The PDK used here is ASAP7 with modified .lib files: the timing, capacitance and power values were changed, while the .lef, .gds and wire RC files are unchanged. All results below are for the modified .lib, and differ from what the original PDK gives.

File: src/rtl/calc_pkg.sv
// calc_pkg: shared definitions for seq_calculator.
//   - opcode encodings (OP_ADD/OP_SUB/OP_MUL/OP_DIV)
//   - FSM state encoding (IDLE/MUL_RUN/DIV_RUN/DONE)
//   - legal WIDTH range and iteration-counter width
package calc_pkg;

  localparam logic [1:0] OP_ADD = 2'b00;
  localparam logic [1:0] OP_SUB = 2'b01;
  localparam logic [1:0] OP_MUL = 2'b10;
  localparam logic [1:0] OP_DIV = 2'b11;

  typedef enum logic [1:0] {
    IDLE    = 2'b00,
    MUL_RUN = 2'b01,
    DIV_RUN = 2'b10,
    DONE    = 2'b11
  } state_t;

  localparam int WIDTH_MIN = 2;
  localparam int WIDTH_MAX = 32;

  // Wide enough to hold WIDTH_MAX iterations.
  localparam int CNT_W = $clog2(WIDTH_MAX + 1);

endpackage

File: src/rtl/calc_iter_unit.sv
// calc_iter_unit: shared shift/accumulate datapath for iterative MUL and DIV.
// One iteration per step; mode selected by div_mode.
//   MUL: {hi,lo} starts as {0, A}; each step adds B to hi when lo[0] is set,
//        then shifts {carry,hi,lo} right. After WIDTH steps {hi,lo} = A*B.
//   DIV: {hi,lo} starts as {0, A}; each step shifts {hi,lo} left, trial-
//        subtracts B from hi and restores on borrow; the quotient bit enters
//        lo[0]. After WIDTH steps hi = remainder, lo = quotient.
// Ports:
//   clk, rst        clock, async active-high reset
//   load            capture operands (a -> lo, b -> divisor/multiplicand)
//   step            perform one iteration
//   div_mode        1 = restoring-divide step, 0 = shift-add multiply step
//   a, b            operands
//   hi_nxt, lo_nxt  value {hi,lo} takes on this step (lets the caller latch
//                   the final answer on the last iteration edge)
module calc_iter_unit #(
  parameter int WIDTH = 8
) (
  input  logic             clk,
  input  logic             rst,
  input  logic             load,
  input  logic             step,
  input  logic             div_mode,
  input  logic [WIDTH-1:0] a,
  input  logic [WIDTH-1:0] b,
  output logic [WIDTH-1:0] hi_nxt,
  output logic [WIDTH-1:0] lo_nxt
);

  logic [WIDTH-1:0] hi, lo, opd;
  logic [WIDTH:0]   sum, shifted, diff;

  always_comb begin
    sum     = {1'b0, hi} + (lo[0] ? {1'b0, opd} : '0);
    shifted = {hi, lo[WIDTH-1]};
    diff    = shifted - {1'b0, opd};
    hi_nxt  = sum[WIDTH:1];
    lo_nxt  = {sum[0], lo[WIDTH-1:1]};
    if (div_mode) begin
      // Partial remainder stays below 2*divisor, so a clear top bit of diff
      // means the trial subtraction fits.
      if (diff[WIDTH]) begin
        hi_nxt = shifted[WIDTH-1:0];
        lo_nxt = {lo[WIDTH-2:0], 1'b0};
      end else begin
        hi_nxt = diff[WIDTH-1:0];
        lo_nxt = {lo[WIDTH-2:0], 1'b1};
      end
    end
  end

  always_ff @(posedge clk or posedge rst) begin
    if (rst) begin
      hi  <= '0;
      lo  <= '0;
      opd <= '0;
    end else if (load) begin
      hi  <= '0;
      lo  <= a;
      opd <= b;
    end else if (step) begin
      hi  <= hi_nxt;
      lo  <= lo_nxt;
    end
  end

endmodule

File: src/rtl/seq_calculator.sv
// seq_calculator: multi-cycle unsigned calculator with valid/ready handshake.
// ADD/SUB and divide-by-zero finish in one cycle; MUL/DIV iterate WIDTH
// cycles through calc_iter_unit. Result is registered and held until taken.
// Optional feature macro: CALC_REMAINDER_EN
//   defined   -> DIV places the remainder in result[2*WIDTH-1:WIDTH]
//   undefined -> DIV upper half is zero
// Ports:
//   clk, rst           clock, async active-high reset
//   A, B, opcode       operands and op (00 ADD, 01 SUB, 10 MUL, 11 DIV)
//   in_valid/in_ready  input handshake (ready only in IDLE)
//   result, error_flag registered outputs, qualified by out_valid
//   out_valid/out_ready output handshake
//   busy               high while iterating
module seq_calculator
  import calc_pkg::*;
#(
  parameter int WIDTH = 8
) (
  input  logic               clk,
  input  logic               rst,
  input  logic [WIDTH-1:0]   A,
  input  logic [WIDTH-1:0]   B,
  input  logic [1:0]         opcode,
  input  logic               in_valid,
  output logic               in_ready,
  output logic [2*WIDTH-1:0] result,
  output logic               error_flag,
  output logic               out_valid,
  input  logic               out_ready,
  output logic               busy
);

  state_t           state, state_nxt;
  logic [CNT_W-1:0] cnt;
  logic             accept, div_zero, last, iter_load;
  logic [WIDTH-1:0] hi_nxt, lo_nxt;

  assign in_ready  = (state == IDLE);
  assign out_valid = (state == DONE);
  assign busy      = (state == MUL_RUN) || (state == DIV_RUN);
  assign accept    = in_valid && in_ready;
  assign div_zero  = (B == '0);
  assign last      = (cnt == CNT_W'(1));
  assign iter_load = accept && ((opcode == OP_MUL) || (opcode == OP_DIV && !div_zero));

  // FSM
  always_ff @(posedge clk or posedge rst) begin
    if (rst) state <= IDLE;
    else     state <= state_nxt;
  end

  always_comb begin
    state_nxt = state;
    case (state)
      IDLE: if (accept) begin
        case (opcode)
          OP_MUL:  state_nxt = MUL_RUN;
          OP_DIV:  state_nxt = div_zero ? DONE : DIV_RUN;
          default: state_nxt = DONE;
        endcase
      end
      MUL_RUN, DIV_RUN: if (last) state_nxt = DONE;
      DONE:    if (out_ready) state_nxt = IDLE;
      default: state_nxt = IDLE;
    endcase
  end

  // Iteration counter and output registers
  always_ff @(posedge clk or posedge rst) begin
    if (rst) begin
      cnt        <= '0;
      result     <= '0;
      error_flag <= 1'b0;
    end else if (accept) begin
      error_flag <= 1'b0;
      case (opcode)
        OP_ADD: result <= (2*WIDTH)'(A) + (2*WIDTH)'(B);
        OP_SUB: result <= (2*WIDTH)'(A) - (2*WIDTH)'(B);
        OP_MUL: cnt    <= CNT_W'(WIDTH);
        default: begin
          if (div_zero) begin
            result     <= '0;
            error_flag <= 1'b1;
          end else begin
            cnt <= CNT_W'(WIDTH);
          end
        end
      endcase
    end else if (busy) begin
      cnt <= cnt - CNT_W'(1);
      // Latch the answer from the final step's next-value, saving a cycle.
      if (last) begin
        if (state == MUL_RUN) begin
          result <= {hi_nxt, lo_nxt};
        end else begin
`ifdef CALC_REMAINDER_EN
          result <= {hi_nxt, lo_nxt};
`else
          result <= {{WIDTH{1'b0}}, lo_nxt};
`endif
        end
      end
    end
  end

  calc_iter_unit #(.WIDTH(WIDTH)) u_iter (
    .clk      (clk),
    .rst      (rst),
    .load     (iter_load),
    .step     (busy),
    .div_mode (state == DIV_RUN),
    .a        (A),
    .b        (B),
    .hi_nxt   (hi_nxt),
    .lo_nxt   (lo_nxt)
  );

endmodule

File: config.mk
export PLATFORM = asap7
export DESIGN_NAME = seq_calculator
export DESIGN_NICKNAME = d
export VERILOG_FILES = /design/src/rtl/calc_pkg.sv /design/src/rtl/calc_iter_unit.sv /design/src/rtl/seq_calculator.sv
export SDC_FILE = /design/constraint.sdc
export NUM_CORES = 1
export LEC_CHECK = 0
export BUFFER_PORTS_ARGS = -buffer_cell BUFx2_ASAP7_75t_R
export CORE_UTILIZATION = 55
export CORNER = TC
export CTS_CLUSTER_DIAMETER = 25
export CTS_CLUSTER_SIZE = 12
export DETAILED_ROUTE_END_ITERATION = 7
export HOLD_SLACK_MARGIN = 6.0
export PLACE_DENSITY = 0.85
export REMOVE_ABC_BUFFERS = 1
export SLEW_MARGIN = 20
export SYNTH_ARGS = -nofsm -noshare
export SYNTH_HDL_FRONTEND = slang
export SYNTH_HIERARCHICAL = 1
export SYNTH_MINIMUM_KEEP_SIZE = 0
export SYNTH_SLANG_ARGS = --single-unit
export TC_NLDM_LIB_FILES = /design/modified/asap7sc7p5t_AO_RVT_TT_nldm_211120.lib /design/modified/asap7sc7p5t_INVBUF_RVT_TT_nldm_220122.lib /design/modified/asap7sc7p5t_OA_RVT_TT_nldm_211120.lib /design/modified/asap7sc7p5t_SIMPLE_RVT_TT_nldm_211120.lib /design/modified/asap7sc7p5t_SEQ_RVT_TT_nldm_220123.lib
File: constraint.sdc
# times in ps, capacitances in fF
create_clock -name clk -period 265 [get_ports clk]
set_input_delay 53 -clock clk [delete_from_list [all_inputs] [get_ports clk]]
set_output_delay 53 -clock clk [all_outputs]
set_load 5 [all_outputs]
File: asap7_excerpts/config.mk
# Some lines of asap7/config.mk
# A value set with ?= is a default, which the design's own settings replace.
export DONT_USE_CELLS          = *x1p*_ASAP7* *xp*_ASAP7*
export DONT_USE_CELLS          += SDF* ICG*
export IO_PLACER_H             ?= M4
export IO_PLACER_V             ?= M5
export PLACE_DENSITY ?= 0.60
export MIN_ROUTING_LAYER       ?= M2
export MIN_CLK_ROUTING_LAYER   ?= M4
export MAX_ROUTING_LAYER       ?= M7
File: asap7_excerpts/tech.lef
# Some lines of asap7/lef/asap7_tech_1x_201209.lef
LAYER M2
  TYPE ROUTING ;
  DIRECTION HORIZONTAL ;
  WIDTH 0.018 ;
  PITCH 0.045 0.036 ;
END M2
LAYER M3
  TYPE ROUTING ;
  DIRECTION VERTICAL ;
  PITCH 0.036 ;
  WIDTH 0.018 ;
END M3
LAYER M4
  TYPE ROUTING ;
  DIRECTION HORIZONTAL ;
  PITCH 0.048 ;
  WIDTH 0.024 ;
END M4
LAYER M5
  TYPE ROUTING ;
  DIRECTION VERTICAL ;
  PITCH 0.048 ;
  WIDTH 0.024 ;
END M5
LAYER M6
  TYPE ROUTING ;
  DIRECTION HORIZONTAL ;
  PITCH 0.064 ;
  WIDTH 0.032 ;
END M6
LAYER M7
  TYPE ROUTING ;
  DIRECTION VERTICAL ;
  PITCH 0.064 ;
  WIDTH 0.032 ;
  TYPE ROUTING ;
  DIRECTION VERTICAL ;
END M7
# Some lines of asap7/lef/asap7sc7p5t_28_R_1x_220121a.lef
SITE asap7sc7p5t
  CLASS CORE ;
  SIZE 0.054 BY 0.270 ;
END asap7sc7p5t
File: asap7_excerpts/setRC.tcl
# Some lines of asap7/setRC.tcl
# Resistance in kohm and capacitance in fF, per um of wire. Final timing uses extracted values instead.
set_layer_rc -layer M2 -resistance 4.62311E-02 -capacitance 1.84542E-01
set_layer_rc -layer M3 -resistance 3.63251E-02 -capacitance 1.53955E-01
set_layer_rc -layer M4 -resistance 2.03083E-02 -capacitance 1.89434E-01
set_layer_rc -layer M5 -resistance 1.93005E-02 -capacitance 1.71593E-01
set_layer_rc -layer M6 -resistance 1.18619E-02 -capacitance 1.76146E-01
set_layer_rc -layer M7 -resistance 1.25311E-02 -capacitance 1.47030E-01
set_wire_rc -signal -resistance 3.23151E-02 -capacitance 1.73323E-01
set_wire_rc -clock -resistance 5.13971E-02 -capacitance 1.44549E-01
File: asap7_excerpts/modified/cells.lib
/* Modified .lib (not the original ASAP7 values) */
/* Excerpt of the modified library that the flow read. It holds, for a selection of cell families,
   the type with the most total area after synthesis. It also covers part of the worst setup path
   after layout. Some of that path's arcs have their delay table, with only the index points near
   the path's slews and loads. Where several tables fit an arc's edges, the slowest sets its delay;
   tables that set no delay on this path are left out. Further tables are examples, with their first
   few index points only. All files have the units and conditions of the first. Other cells,
   attributes and tables are omitted. */
/* /design/modified/asap7sc7p5t_AO_RVT_TT_nldm_211120.lib (modified) */
library (asap7sc7p5t_AO_RVT_TT_nldm_211120) {
  delay_model : table_lookup;
  capacitive_load_unit (1,ff);
  leakage_power_unit : "1pW";
  time_unit : "1ps";
  voltage_unit : "1V";
  input_threshold_pct_fall : 50;
  input_threshold_pct_rise : 50;
  nom_voltage : 0.7;
  output_threshold_pct_fall : 50;
  output_threshold_pct_rise : 50;
  slew_lower_threshold_pct_fall : 10;
  slew_lower_threshold_pct_rise : 10;
  slew_upper_threshold_pct_fall : 90;
  slew_upper_threshold_pct_rise : 90;
  lu_table_template (delay_template_7x7_x1) {
    variable_1 : input_net_transition;
    variable_2 : total_output_net_capacitance;
  }
  power_lut_template (power_template_7x7_x1) {
    variable_1 : input_transition_time;
    variable_2 : total_output_net_capacitance;
  }
  cell (AO21x1_ASAP7_75t_R) {
    area : 0.08748;
    leakage_power () {
      value : 354.292;
    }
    pin (Y) {
      direction : output;
      function : "(A1 * A2) + (B)";
      internal_power () {
        related_pin : "B";
        when : "(!A1 * !A2)";
        rise_power (power_template_7x7_x1) {
          index_1 ("5, 10, 20");
          index_2 ("0.72, 1.44, 2.88");
          values ( \
            "0.0596325, 0.0620243, 0.0639825", \
            "0.0571781, 0.0594348, 0.061465", \
            "0.0547732, 0.0566752, 0.0592372" \
          );
        }
      }
    }
    pin (A1) {
      direction : input;
      capacitance : 0.67279;
    }
    pin (A2) {
      direction : input;
      capacitance : 0.689724;
    }
    pin (B) {
      direction : input;
      capacitance : 0.690592;
    }
  }
  cell (AOI22x1_ASAP7_75t_R) {
    area : 0.1458;
    pin (Y) {
      direction : output;
      function : "(!A1 * !B1) + (!A1 * !B2) + (!A2 * !B1) + (!A2 * !B2)";
      timing () {
        related_pin : "B2";
        timing_sense : negative_unate;
        timing_type : combinational;
        when : "(!A1 * A2 * B1)";
        cell_rise (delay_template_7x7_x1) {
          index_1 ("10, 20");
          index_2 ("0.72, 1.44");
          values ( \
            "8.03826, 9.79242", \
            "9.5262, 11.327" \
          );
        }
      }
    }
    pin (A1) {
      direction : input;
      capacitance : 1.29621;
    }
    pin (A2) {
      direction : input;
      capacitance : 1.45862;
    }
    pin (B1) {
      direction : input;
      capacitance : 1.18272;
    }
    pin (B2) {
      direction : input;
      capacitance : 1.35683;
    }
  }
}
/* /design/modified/asap7sc7p5t_INVBUF_RVT_TT_nldm_220122.lib (modified) */
library (asap7sc7p5t_INVBUF_RVT_TT_nldm_211120) {
  lu_table_template (delay_template_7x7_x1) {
    variable_1 : input_net_transition;
    variable_2 : total_output_net_capacitance;
  }
  cell (BUFx6f_ASAP7_75t_R) {
    area : 0.1458;
    leakage_power () {
      value : 761.246;
    }
    pin (Y) {
      direction : output;
      function : "A";
      timing () {
        related_pin : "A";
        timing_sense : positive_unate;
        timing_type : combinational;
        cell_rise (delay_template_7x7_x1) {
          index_1 ("5, 10, 20");
          index_2 ("2.88, 5.76");
          values ( \
            "14.6889, 17.1104", \
            "16.4199, 18.8364", \
            "19.7255, 22.1322" \
          );
        }
      }
    }
    pin (A) {
      direction : input;
      capacitance : 1.59982;
    }
  }
  cell (INVx1_ASAP7_75t_R) {
    area : 0.04374;
    leakage_power () {
      value : 69.0644;
    }
    pin (Y) {
      direction : output;
      function : "!A";
    }
    pin (A) {
      direction : input;
      capacitance : 0.706718;
    }
  }
  cell (INVx2_ASAP7_75t_R) {
    area : 0.05832;
    pin (Y) {
      direction : output;
      function : "!A";
      timing () {
        related_pin : "A";
        timing_sense : negative_unate;
        timing_type : combinational;
        cell_fall (delay_template_7x7_x1) {
          index_1 ("10, 20, 40");
          index_2 ("1.44, 2.88");
          values ( \
            "7.60212, 10.2329", \
            "9.97889, 13.4965", \
            "13.1038, 17.9657" \
          );
        }
      }
    }
    pin (A) {
      direction : input;
      capacitance : 1.3598;
    }
  }
}
/* /design/modified/asap7sc7p5t_OA_RVT_TT_nldm_211120.lib (modified) */
library (asap7sc7p5t_OA_RVT_TT_nldm_211120) {
  lu_table_template (delay_template_7x7_x1) {
    variable_1 : input_net_transition;
    variable_2 : total_output_net_capacitance;
  }
  cell (OA211x2_ASAP7_75t_R) {
    area : 0.11664;
    pin (Y) {
      direction : output;
      function : "(A1 * B * C) + (A2 * B * C)";
      timing () {
        related_pin : "C";
        timing_sense : positive_unate;
        timing_type : combinational;
        when : "(A1 * A2 * B)";
        cell_fall (delay_template_7x7_x1) {
          index_1 ("5, 10, 20");
          index_2 ("2.88, 5.76");
          values ( \
            "32.0273, 37.0622", \
            "33.3266, 38.3499", \
            "36.0189, 41.0189" \
          );
        }
      }
    }
    pin (A1) {
      direction : input;
      capacitance : 0.546663;
    }
    pin (A2) {
      direction : input;
      capacitance : 0.578937;
    }
    pin (B) {
      direction : input;
      capacitance : 0.441069;
    }
    pin (C) {
      direction : input;
      capacitance : 0.452988;
    }
  }
  cell (OA21x2_ASAP7_75t_R) {
    area : 0.10206;
    leakage_power () {
      value : 268.511;
    }
    pin (Y) {
      direction : output;
      function : "(A1 * B) + (A2 * B)";
    }
    pin (A1) {
      direction : input;
      capacitance : 0.621246;
    }
    pin (A2) {
      direction : input;
      capacitance : 0.655078;
    }
    pin (B) {
      direction : input;
      capacitance : 0.641372;
    }
  }
}
/* /design/modified/asap7sc7p5t_SIMPLE_RVT_TT_nldm_211120.lib (modified) */
library (asap7sc7p5t_SIMPLE_RVT_TT_nldm_211120) {
  lu_table_template (delay_template_7x7_x1) {
    variable_1 : input_net_transition;
    variable_2 : total_output_net_capacitance;
  }
  power_lut_template (power_template_7x7_x1) {
    variable_1 : input_transition_time;
    variable_2 : total_output_net_capacitance;
  }
  cell (AND2x2_ASAP7_75t_R) {
    area : 0.08748;
    leakage_power () {
      value : 304.066;
    }
    pin (Y) {
      direction : output;
      function : "(A * B)";
    }
    pin (A) {
      direction : input;
      capacitance : 0.541325;
    }
    pin (B) {
      direction : input;
      capacitance : 0.589481;
    }
  }
  cell (AND2x4_ASAP7_75t_R) {
    area : 0.1458;
    pin (Y) {
      direction : output;
      function : "(A * B)";
      timing () {
        related_pin : "A";
        timing_sense : positive_unate;
        timing_type : combinational;
        cell_fall (delay_template_7x7_x1) {
          index_1 ("10, 20");
          index_2 ("2.88, 5.76");
          values ( \
            "19.3554, 22.1965", \
            "22.7694, 25.6265" \
          );
        }
      }
    }
    pin (A) {
      direction : input;
      capacitance : 1.14556;
    }
    pin (B) {
      direction : input;
      capacitance : 1.10479;
    }
  }
  cell (FAx1_ASAP7_75t_R) {
    area : 0.20412;
    pin (CON) {
      direction : output;
      function : "(!A * !B) + (!A * !CI) + (!B * !CI)";
      timing () {
        related_pin : "A";
        timing_sense : negative_unate;
        timing_type : combinational;
        when : "(B * !CI)";
        cell_rise (delay_template_7x7_x1) {
          index_1 ("5, 10");
          index_2 ("1.44, 2.88, 5.76");
          values ( \
            "18.344, 26.6198, 43.0907", \
            "19.5652, 27.8308, 44.3315" \
          );
        }
      }
    }
    pin (SN) {
      direction : output;
      function : "(A * B * !CI) + (A * !B * CI) + (!A * B * CI) + (!A * !B * !CI)";
    }
    pin (A) {
      direction : input;
      capacitance : 1.95485;
    }
    pin (B) {
      direction : input;
      capacitance : 2.13648;
    }
    pin (CI) {
      direction : input;
      capacitance : 1.59907;
    }
  }
  cell (MAJx2_ASAP7_75t_R) {
    area : 0.13122;
    leakage_power () {
      value : 428.677;
    }
    pin (Y) {
      direction : output;
      function : "(A * B) + (A * C) + (B * C)";
    }
    pin (A) {
      direction : input;
      capacitance : 0.639451;
    }
    pin (B) {
      direction : input;
      capacitance : 1.20665;
    }
    pin (C) {
      direction : input;
      capacitance : 1.02614;
    }
  }
  cell (NAND2x1_ASAP7_75t_R) {
    area : 0.08748;
    leakage_power () {
      value : 229.913;
    }
    pin (Y) {
      direction : output;
      function : "(!A) + (!B)";
      timing () {
        related_pin : "A";
        timing_sense : negative_unate;
        timing_type : combinational;
        cell_fall (delay_template_7x7_x1) {
          index_1 ("10, 20, 40");
          index_2 ("0.72, 1.44");
          values ( \
            "5.81614, 7.2208", \
            "7.02022, 8.67299", \
            "8.72678, 10.764" \
          );
        }
      }
      internal_power () {
        related_pin : "B";
        rise_power (power_template_7x7_x1) {
          index_1 ("5, 10, 20");
          index_2 ("0.72, 1.44, 2.88");
          values ( \
            "0.104703, 0.108868, 0.112242", \
            "0.100584, 0.103847, 0.107622", \
            "0.0965093, 0.0989923, 0.102753" \
          );
        }
      }
    }
    pin (A) {
      direction : input;
      capacitance : 1.21793;
    }
    pin (B) {
      direction : input;
      capacitance : 1.21811;
    }
  }
  cell (NOR2x1_ASAP7_75t_R) {
    area : 0.08748;
    leakage_power () {
      value : 213.363;
    }
    pin (Y) {
      direction : output;
      function : "(!A * !B)";
    }
    pin (A) {
      direction : input;
      capacitance : 1.11151;
    }
    pin (B) {
      direction : input;
      capacitance : 1.12907;
    }
  }
  cell (NOR2x2_ASAP7_75t_R) {
    area : 0.1458;
    pin (Y) {
      direction : output;
      function : "(!A * !B)";
      timing () {
        related_pin : "A";
        timing_sense : negative_unate;
        timing_type : combinational;
        cell_rise (delay_template_7x7_x1) {
          index_1 ("10, 20");
          index_2 ("1.44, 2.88");
          values ( \
            "10.6039, 13.426", \
            "12.91, 16.062" \
          );
        }
      }
    }
    pin (A) {
      direction : input;
      capacitance : 2.14318;
    }
    pin (B) {
      direction : input;
      capacitance : 2.27642;
    }
  }
  cell (OR2x2_ASAP7_75t_R) {
    area : 0.08748;
    leakage_power () {
      value : 413.012;
    }
    pin (Y) {
      direction : output;
      function : "(A) + (B)";
      timing () {
        related_pin : "A";
        timing_sense : positive_unate;
        timing_type : combinational;
        cell_rise (delay_template_7x7_x1) {
          index_1 ("5, 10");
          index_2 ("1.44, 2.88, 5.76");
          values ( \
            "11.0272, 13.0379, 16.6348", \
            "12.0786, 14.0988, 17.6974" \
          );
        }
      }
    }
    pin (A) {
      direction : input;
      capacitance : 0.673934;
    }
    pin (B) {
      direction : input;
      capacitance : 0.692616;
    }
  }
  cell (TIEHIx1_ASAP7_75t_R) {
    area : 0.04374;
    leakage_power () {
      value : 2.03425;
    }
    pin (H) {
      direction : output;
      function : "1";
    }
  }
  cell (XNOR2x2_ASAP7_75t_R) {
    area : 0.16038;
    leakage_power () {
      value : 641.015;
    }
    pin (Y) {
      direction : output;
      function : "(A * B) + (!A * !B)";
      timing () {
        related_pin : "A";
        timing_sense : positive_unate;
        timing_type : combinational;
        when : "B";
        cell_rise (delay_template_7x7_x1) {
          index_1 ("5, 10, 20");
          index_2 ("1.44, 2.88");
          values ( \
            "14.7471, 17.2359", \
            "15.5247, 18.0131", \
            "17.0386, 19.5188" \
          );
        }
      }
    }
    pin (A) {
      direction : input;
      capacitance : 1.18664;
    }
    pin (B) {
      direction : input;
      capacitance : 1.14722;
    }
  }
}
/* /design/modified/asap7sc7p5t_SEQ_RVT_TT_nldm_220123.lib (modified) */
library (asap7sc7p5t_SEQ_RVT_TT_nldm_220123) {
  lu_table_template (delay_template_7x7) {
    variable_1 : input_net_transition;
    variable_2 : total_output_net_capacitance;
  }
  power_lut_template (passive_power_template_7x1) {
    variable_1 : input_transition_time;
  }
  cell (DFFASRHQNx1_ASAP7_75t_R) {
    area : 0.37908;
    leakage_power () {
      value : 458.802;
    }
    pin (QN) {
      direction : output;
      function : "IQN";
      timing () {
        related_pin : "CLK";
        timing_sense : non_unate;
        timing_type : rising_edge;
        cell_rise (delay_template_7x7) {
          index_1 ("10, 20, 40");
          index_2 ("0.72, 1.44, 2.88");
          values ( \
            "33.9268, 37.2452, 42.7075", \
            "36.0743, 39.4037, 44.8601", \
            "39.6449, 42.9642, 48.4275" \
          );
        }
      }
    }
    pin (CLK) {
      direction : input;
      capacitance : 0.407351;
      internal_power () {
        when : "(!D * !RESETN * !SETN * !QN)";
        rise_power (passive_power_template_7x1) {
          index_1 ("5, 10");
          values ( \
            "0.18691, 0.184876" \
          );
        }
      }
    }
    pin (D) {
      direction : input;
      capacitance : 0.494278;
    }
    pin (RESETN) {
      direction : input;
      capacitance : 0.651015;
    }
    pin (SETN) {
      direction : input;
      capacitance : 0.949916;
    }
    ff (IQN,IQNN) {
      clear : "!SETN";
      clocked_on : "CLK";
      next_state : "!D";
      preset : "!RESETN";
    }
  }
}
Results with the modified .lib:
# The excerpt's cells in the synthesized netlist

Cells by type:

| library cell                  | count | area of all instances (um^2) |
|---|---|---|
| DFFASRHQNx1                   | 49    | 18.575 |
| NAND2x1                       | 48    | 4.199 |
| AO21x1                        | 41    | 3.587 |
| XNOR2x2                       | 20    | 3.208 |
| OA21x2                        | 31    | 3.164 |
| INVx1                         | 56    | 2.449 |
| OR2x2                         | 25    | 2.187 |
| MAJx2                         | 16    | 2.100 |
| AND2x2                        | 23    | 2.012 |
| NOR2x1                        | 22    | 1.925 |
| AOI22x1                       | 10    | 1.458 |
| OA211x2                       | 12    | 1.400 |
| BUFx6f                        | 7     | 1.021 |
| FAx1                          | 4     | 0.816 |
| NOR2x2                        | 3     | 0.437 |
| AND2x4                        | 2     | 0.292 |
| INVx2                         | 5     | 0.292 |
| TIEHIx1                       | 2     | 0.087 |
| types not in the excerpt (37) | 159   | 20.383 |
| all cells                     | 535   | 69.590 |

# Cell delays on the worst setup path of the routed design

With extracted wires. A load is pins plus wire; the timer also models wire resistance, so a delay can differ from the table's value at that load.

Path kind: reg2reg
Launch clock arrival: 59.8 ps

Arcs:

| library cell | arc       | edge in and out | input wire delay (ps) | input slew (ps) | output load (fF) | arc delay (ps) |
|---|---|---|---|---|---|---|
| DFFASRHQNx1  | CLK -> QN | rise -> rise    | 0.0                   | 27.6            | 2.32             | 44.0 |
| INVx2        | A -> Y    | rise -> fall    | 0.2                   | 22.3            | 2.42             | 12.7 |
| AND2x4       | A -> Y    | fall -> fall    | 0.2                   | 14.2            | 2.27             | 20.1 |
| FAx1         | A -> CON  | fall -> rise    | 0.2                   | 8.1             | 1.65             | 20.3 |
| INVx1        | A -> Y    | rise -> fall    | 0.1                   | 36.5            | 1.78             | 19.3 |
| MAJx2        | A -> Y    | fall -> fall    | 0.1                   | 21.8            | 2.16             | 23.9 |
| AO211x2      | A2 -> Y   | fall -> fall    | 0.2                   | 11.3            | 5.19             | 20.0 |
| AO21x2       | A1 -> Y   | fall -> fall    | 0.2                   | 14.7            | 6.80             | 22.7 |
| NAND3x2      | B -> Y    | fall -> rise    | 0.5                   | 18.3            | 6.42             | 17.9 |
| NAND2x1      | A -> Y    | rise -> fall    | 0.9                   | 27.9            | 0.60             | 7.4 |
| OA211x2      | C -> Y    | fall -> fall    | 0.1                   | 9.2             | 3.42             | 34.0 |
| NOR2x2       | A -> Y    | fall -> rise    | 0.2                   | 18.0            | 1.30             | 12.1 |
| NAND2x1      | A -> Y    | rise -> fall    | 0.1                   | 14.0            | 1.42             | 7.7 |
| AOI22x1      | B2 -> Y   | fall -> rise    | 0.1                   | 12.9            | 0.60             | 8.2 |

Arrival time: 333.1 ps
Required time: 314.1 ps
Slack: -19.1 ps

Results with the modified .lib:
==> results <==
- The tree built by TritonCTS fans out to roughly 50 sinks.
- The tool flagged a number of max-cap violations equal to 0.
- The fmax is 3520 MHz.
- The share of synthesized area in the top cell type comes to 0.2669.
- The post-synth design cell area is 69.59 µm².
- In this run the cell area measured after placement is 79.72 µm².
- The remaining global-route overflow is 0.
- The layout net count is 698.
- For this run, the register share of the synthesized area comes to 0.2669.
- The final wirelength is about 1.5 mm.
- The final reports fail on negative setup slack.
- Measured on the finished design, the core utilization comes to 0.6597.
- For this run, asynchronously set or reset flops after synthesis account for 1.000.
- In this design, the critical path's most frequently occurring cell is NAND2x1_ASAP7_75t_R.
- The number of buffers between clock root and the deepest sink is 2.
- In this run the worst path has a maximum fanout of 5.
- The first-pass GRT wire length is 2.378 mm.
- The longest individual stage delay on the worst path is between 40 and 50 ps.
- The setup slack after layout is -19.07 ps.
- The cell count after synthesis came out at around 540.
- The Yosys step of the flow raised 33 warnings.
- The count of TritonRoute iterations in the first routing pass is 4.
- The root buffer cell is BUFx4_ASAP7_75t_R.
- After synthesis, the cell types taking the most area are DFFASRHQNx1_ASAP7_75t_R 27%, NAND2x1_ASAP7_75t_R 6.0%, AO21x1_ASAP7_75t_R 5.2%.
- The number of nets with antenna violations after detailed routing is 0.
- The clock reaches the later pin of the worst-skew pair after 62 ps.
- The number of buffers created by CTS is 5.
- The category of the worst setup path launch point is a flop.
- The die outline height is 13.25 µm.
- The commonest cells after synthesis are 56 x INVx1_ASAP7_75t_R, 49 x DFFASRHQNx1_ASAP7_75t_R, 48 x NAND2x1_ASAP7_75t_R, 41 x AO21x1_ASAP7_75t_R, 31 x OA21x2_ASAP7_75t_R.
- The signal on the critical path passes through INVx2 > AND2x4 > FAx1 > INVx1 > MAJx2 > AO211x2 > AO21x2 > NAND3x2 > NAND2x1 > OA211x2 > NOR2x2 > NAND2x1 > AOI22x1.
- The leakage power total is roughly 0.12 µW.
- The total area inside the core boundary comes to approximately 120 µm².
- The time the final worst path needs with I/O delays and setup is about 280 ps.
- The worst endpoint required time is approximately 310 ps.
- After detailed routing, the average wire length per cell comes to 1.939 µm.
- The min-delay analysis places its worst path in the category in2reg.
- Row generation in the floorplan step produced 41 rows.
- The clock slew at the register clock pins of the worst setup and hold paths is 28 ps.
- Data arrives at the worst endpoint at 333 ps.
- The run finished, with violations left.
- Before CTS, the worst setup slack after placement is -19.84 ps.
- In this run the most critical hold path is launched from A[7].
- The final RePlAce weighted congestion is 0.5627.
- Port buffering added 41 buffers.
- The start point of the critical path is u_iter/opd[0]$_DFFE_PP0P_.
- The type of element capturing the critical path is a flop.
- The worst setup path is of the reg2reg kind.
- The synthesized design contains 49 register bits.
- The number of antenna diodes in the final layout is 0.
- For this run, design rule violations remaining after detail routing come to 0.
- For this design, the CTS-stage hold fixing added 0 buffers.
- TritonCTS built the clock tree.
- The die width is 13.25 µm.
- Setup repair after global routing could not meet its margin everywhere.
- The largest voltage drop on the vdd net is 15.76 mV.
- The pin count of the biggest net entering global routing is 26.
- The H-tree was split into 2 levels.
- 42 I/O pins were placed.
- Relative to the synthesized area, the layout overhead comes to 17.31%.
- INVx1_ASAP7_75t_R is the most common cell in the netlist.
- The tightest slew margin relative to the limit is 0.7422.
- The final instance area is slightly above 80 µm².
- The starting density of the core is 0.5624.
- In the final layout, the share of cells above drive strength 1 is 0.4428.
- The via count of the first global-routing pass is 5030.
- The final count of pins violating max slew is 0.
- The most used flip-flop cell after synthesis is DFFASRHQNx1_ASAP7_75t_R.
- The pin slew with the least headroom to its limit is 82.51 ps.
- The overall global routing resource usage is 0.1017.
- The number of fill cells is 606.
- The hold violation total from the final report is 0.
- The slowest library cell on the worst path is DFFASRHQNx1_ASAP7_75t_R.
- The power density of the placed cells is 27220 nW/µm².
- The HPWL reported at the end of detailed placement is 1.182 mm.
- The total of endpoints with negative setup slack in the final report is 12.
- The mean number of vias per cell is around 7.1.
- The DRC marker count from the first detailed-route iteration is 113.
- The floorplan step defined a die boundary enclosing approximately 180 µm².
- After synthesis, the mean cell area works out to roughly 0.13 µm².
- The total number of vias is 5337.
- The final clock period utilization by the worst path is 1.072.
- The post-layout instance count excluding filler cells is 755.
- Once placement completed, the tool counted placed cells totaling 737.
- The startpoint identified for the worst register-to-register timing path is u_iter/opd[0]$_DFFE_PP0P_.
- DFFASRHQNx1_ASAP7_75t_R takes more of the synthesized area than any other cell.
- The largest clock skew in the final design is around 5.4 ps.
- The distinct cell type count after synthesis is 55.
## kinds of logic (layout without fill, tap and decap cells)
group           Yosys count  after routing  share of synthesized area
simple gates            167            168                     0.2273
xor+xnor                 36             36                    0.08464
flops                    49             49                     0.2669
compound gates          167            167                     0.2904
fa+ha+maj                20             20                    0.04190
buf+inv                  94            184                    0.08758
other cells               2             49                   0.001257
## metrics by stage
stage                     total power [µW]  hold slack (ps)  TNS [ps]
after floorplan                       1709            34.80     -2861
after global placement                2025            35.86    -221.6
after detailed placement              2056            36.09    -329.9
after CTS                             2203            17.68    -56.68
after global routing                  2307            16.61    -172.1
final                                 2222            18.59    -72.62
## sequential cells by signal, summed over array words and instances, names as in the netlist
name and count:
state 2, u_iter/opd 8, error_flag 1, u_iter/hi 8, u_iter/lo 8, result 16, cnt 6
## placed cells by master (no fill, tap or decap), types with 9 or more instances in the layout
| cell type | synthesis | layout |
|---|---|---|
| OA211x2_ASAP7_75t_R | 12 | 12 |
| INVx1_ASAP7_75t_R | 56 | 52 |
| BUFx2_ASAP7_75t_R | 13 | 40 |
| AND2x2_ASAP7_75t_R | 23 | 22 |
| NOR2x1_ASAP7_75t_R | 22 | 21 |
| AND3x1_ASAP7_75t_R | 14 | 14 |
| DFFASRHQNx1_ASAP7_75t_R | 49 | 49 |
| AOI22x1_ASAP7_75t_R | 10 | 10 |
| XNOR2x2_ASAP7_75t_R | 20 | 20 |
| AO21x1_ASAP7_75t_R | 41 | 41 |
| TIEHIx1_ASAP7_75t_R | 2 | 49 |
| BUFx3_ASAP7_75t_R | 5 | 64 |
| NAND2x1_ASAP7_75t_R | 48 | 48 |
| OR3x1_ASAP7_75t_R | 10 | 10 |
| OA21x2_ASAP7_75t_R | 31 | 31 |
| AOI21x1_ASAP7_75t_R | 11 | 11 |
| MAJx2_ASAP7_75t_R | 16 | 16 |
| OR2x2_ASAP7_75t_R | 25 | 25 |
| INVx2_ASAP7_75t_R | 5 | 9 |
| OAI21x1_ASAP7_75t_R | 10 | 10 |
| AO221x1_ASAP7_75t_R | 11 | 11 |
## layer usage
metal	GRT usage	up-vias	wire length, µm
M5	0.01492	0	24
M4	0.02001	27	156
M2	0.2231	2920	496
M7	0	-	0
M6	0	0	0
M3	0.2326	345	786
M1	-	2045	-
## path summary, 6_finish.rpt
check / to / slack [ps] / depth (start not counted)
worst max-delay path: result[9]$_DFFE_PP0P_ / -19 / 13
worst min-delay path: u_iter/lo[7]$_DFFE_PP0P_ / 19 / 2
worst max register to register: result[9]$_DFFE_PP0P_ / -19 / 13
worst min register to register: result[15]$_DFFE_PP0P_ / 35 / 1
max in group asynchronous: u_iter/lo[0]$_DFFE_PP0P_ / 210 / 3
min in group asynchronous: u_iter/hi[5]$_DFFE_PP0P_ / 32 / 3
## final cells by class
type | instances | area (µm²) | share of cell area
clock buffers | 5 | 0.5103 | 0.006251
clock inverters | 3 | 0.2624 | 0.003215
inverters | 66 | 3.251 | 0.03983
multi-input cells | 391 | 45.11 | 0.5526
flip-flops and latches | 49 | 18.57 | 0.2275
well taps | 82 | 2.391 | 0.02929
tie cells | 49 | 2.143 | 0.02625
repair buffers | 110 | 9.390 | 0.1150
## repair_timing
item                                    4_1_cts  5_1_grt
pin swaps                                    10        6
gates resized for setup                       5        2
endpoints found under the setup margin       15       27
gates cloned                                  1        0
setup buffers                                 7        2
## worst max-delay path, delay by kind of cell (launching register included)
family,cells,cell delay (ps)
compound gates,4,85
flops,1,44
simple gates,5,65
buf+inv,2,32
fa+ha+maj,2,44
## power by group
part / switching (µW) / internal (µW) / total, µW / leakage (µW)
clock: 75.5 / 30.7 / 106 / 0.00152
sequential: 162 / 268 / 430 / 0.0139
combinational: 1060 / 628 / 1690 / 0.107
(Power assumes the default switching activity.)
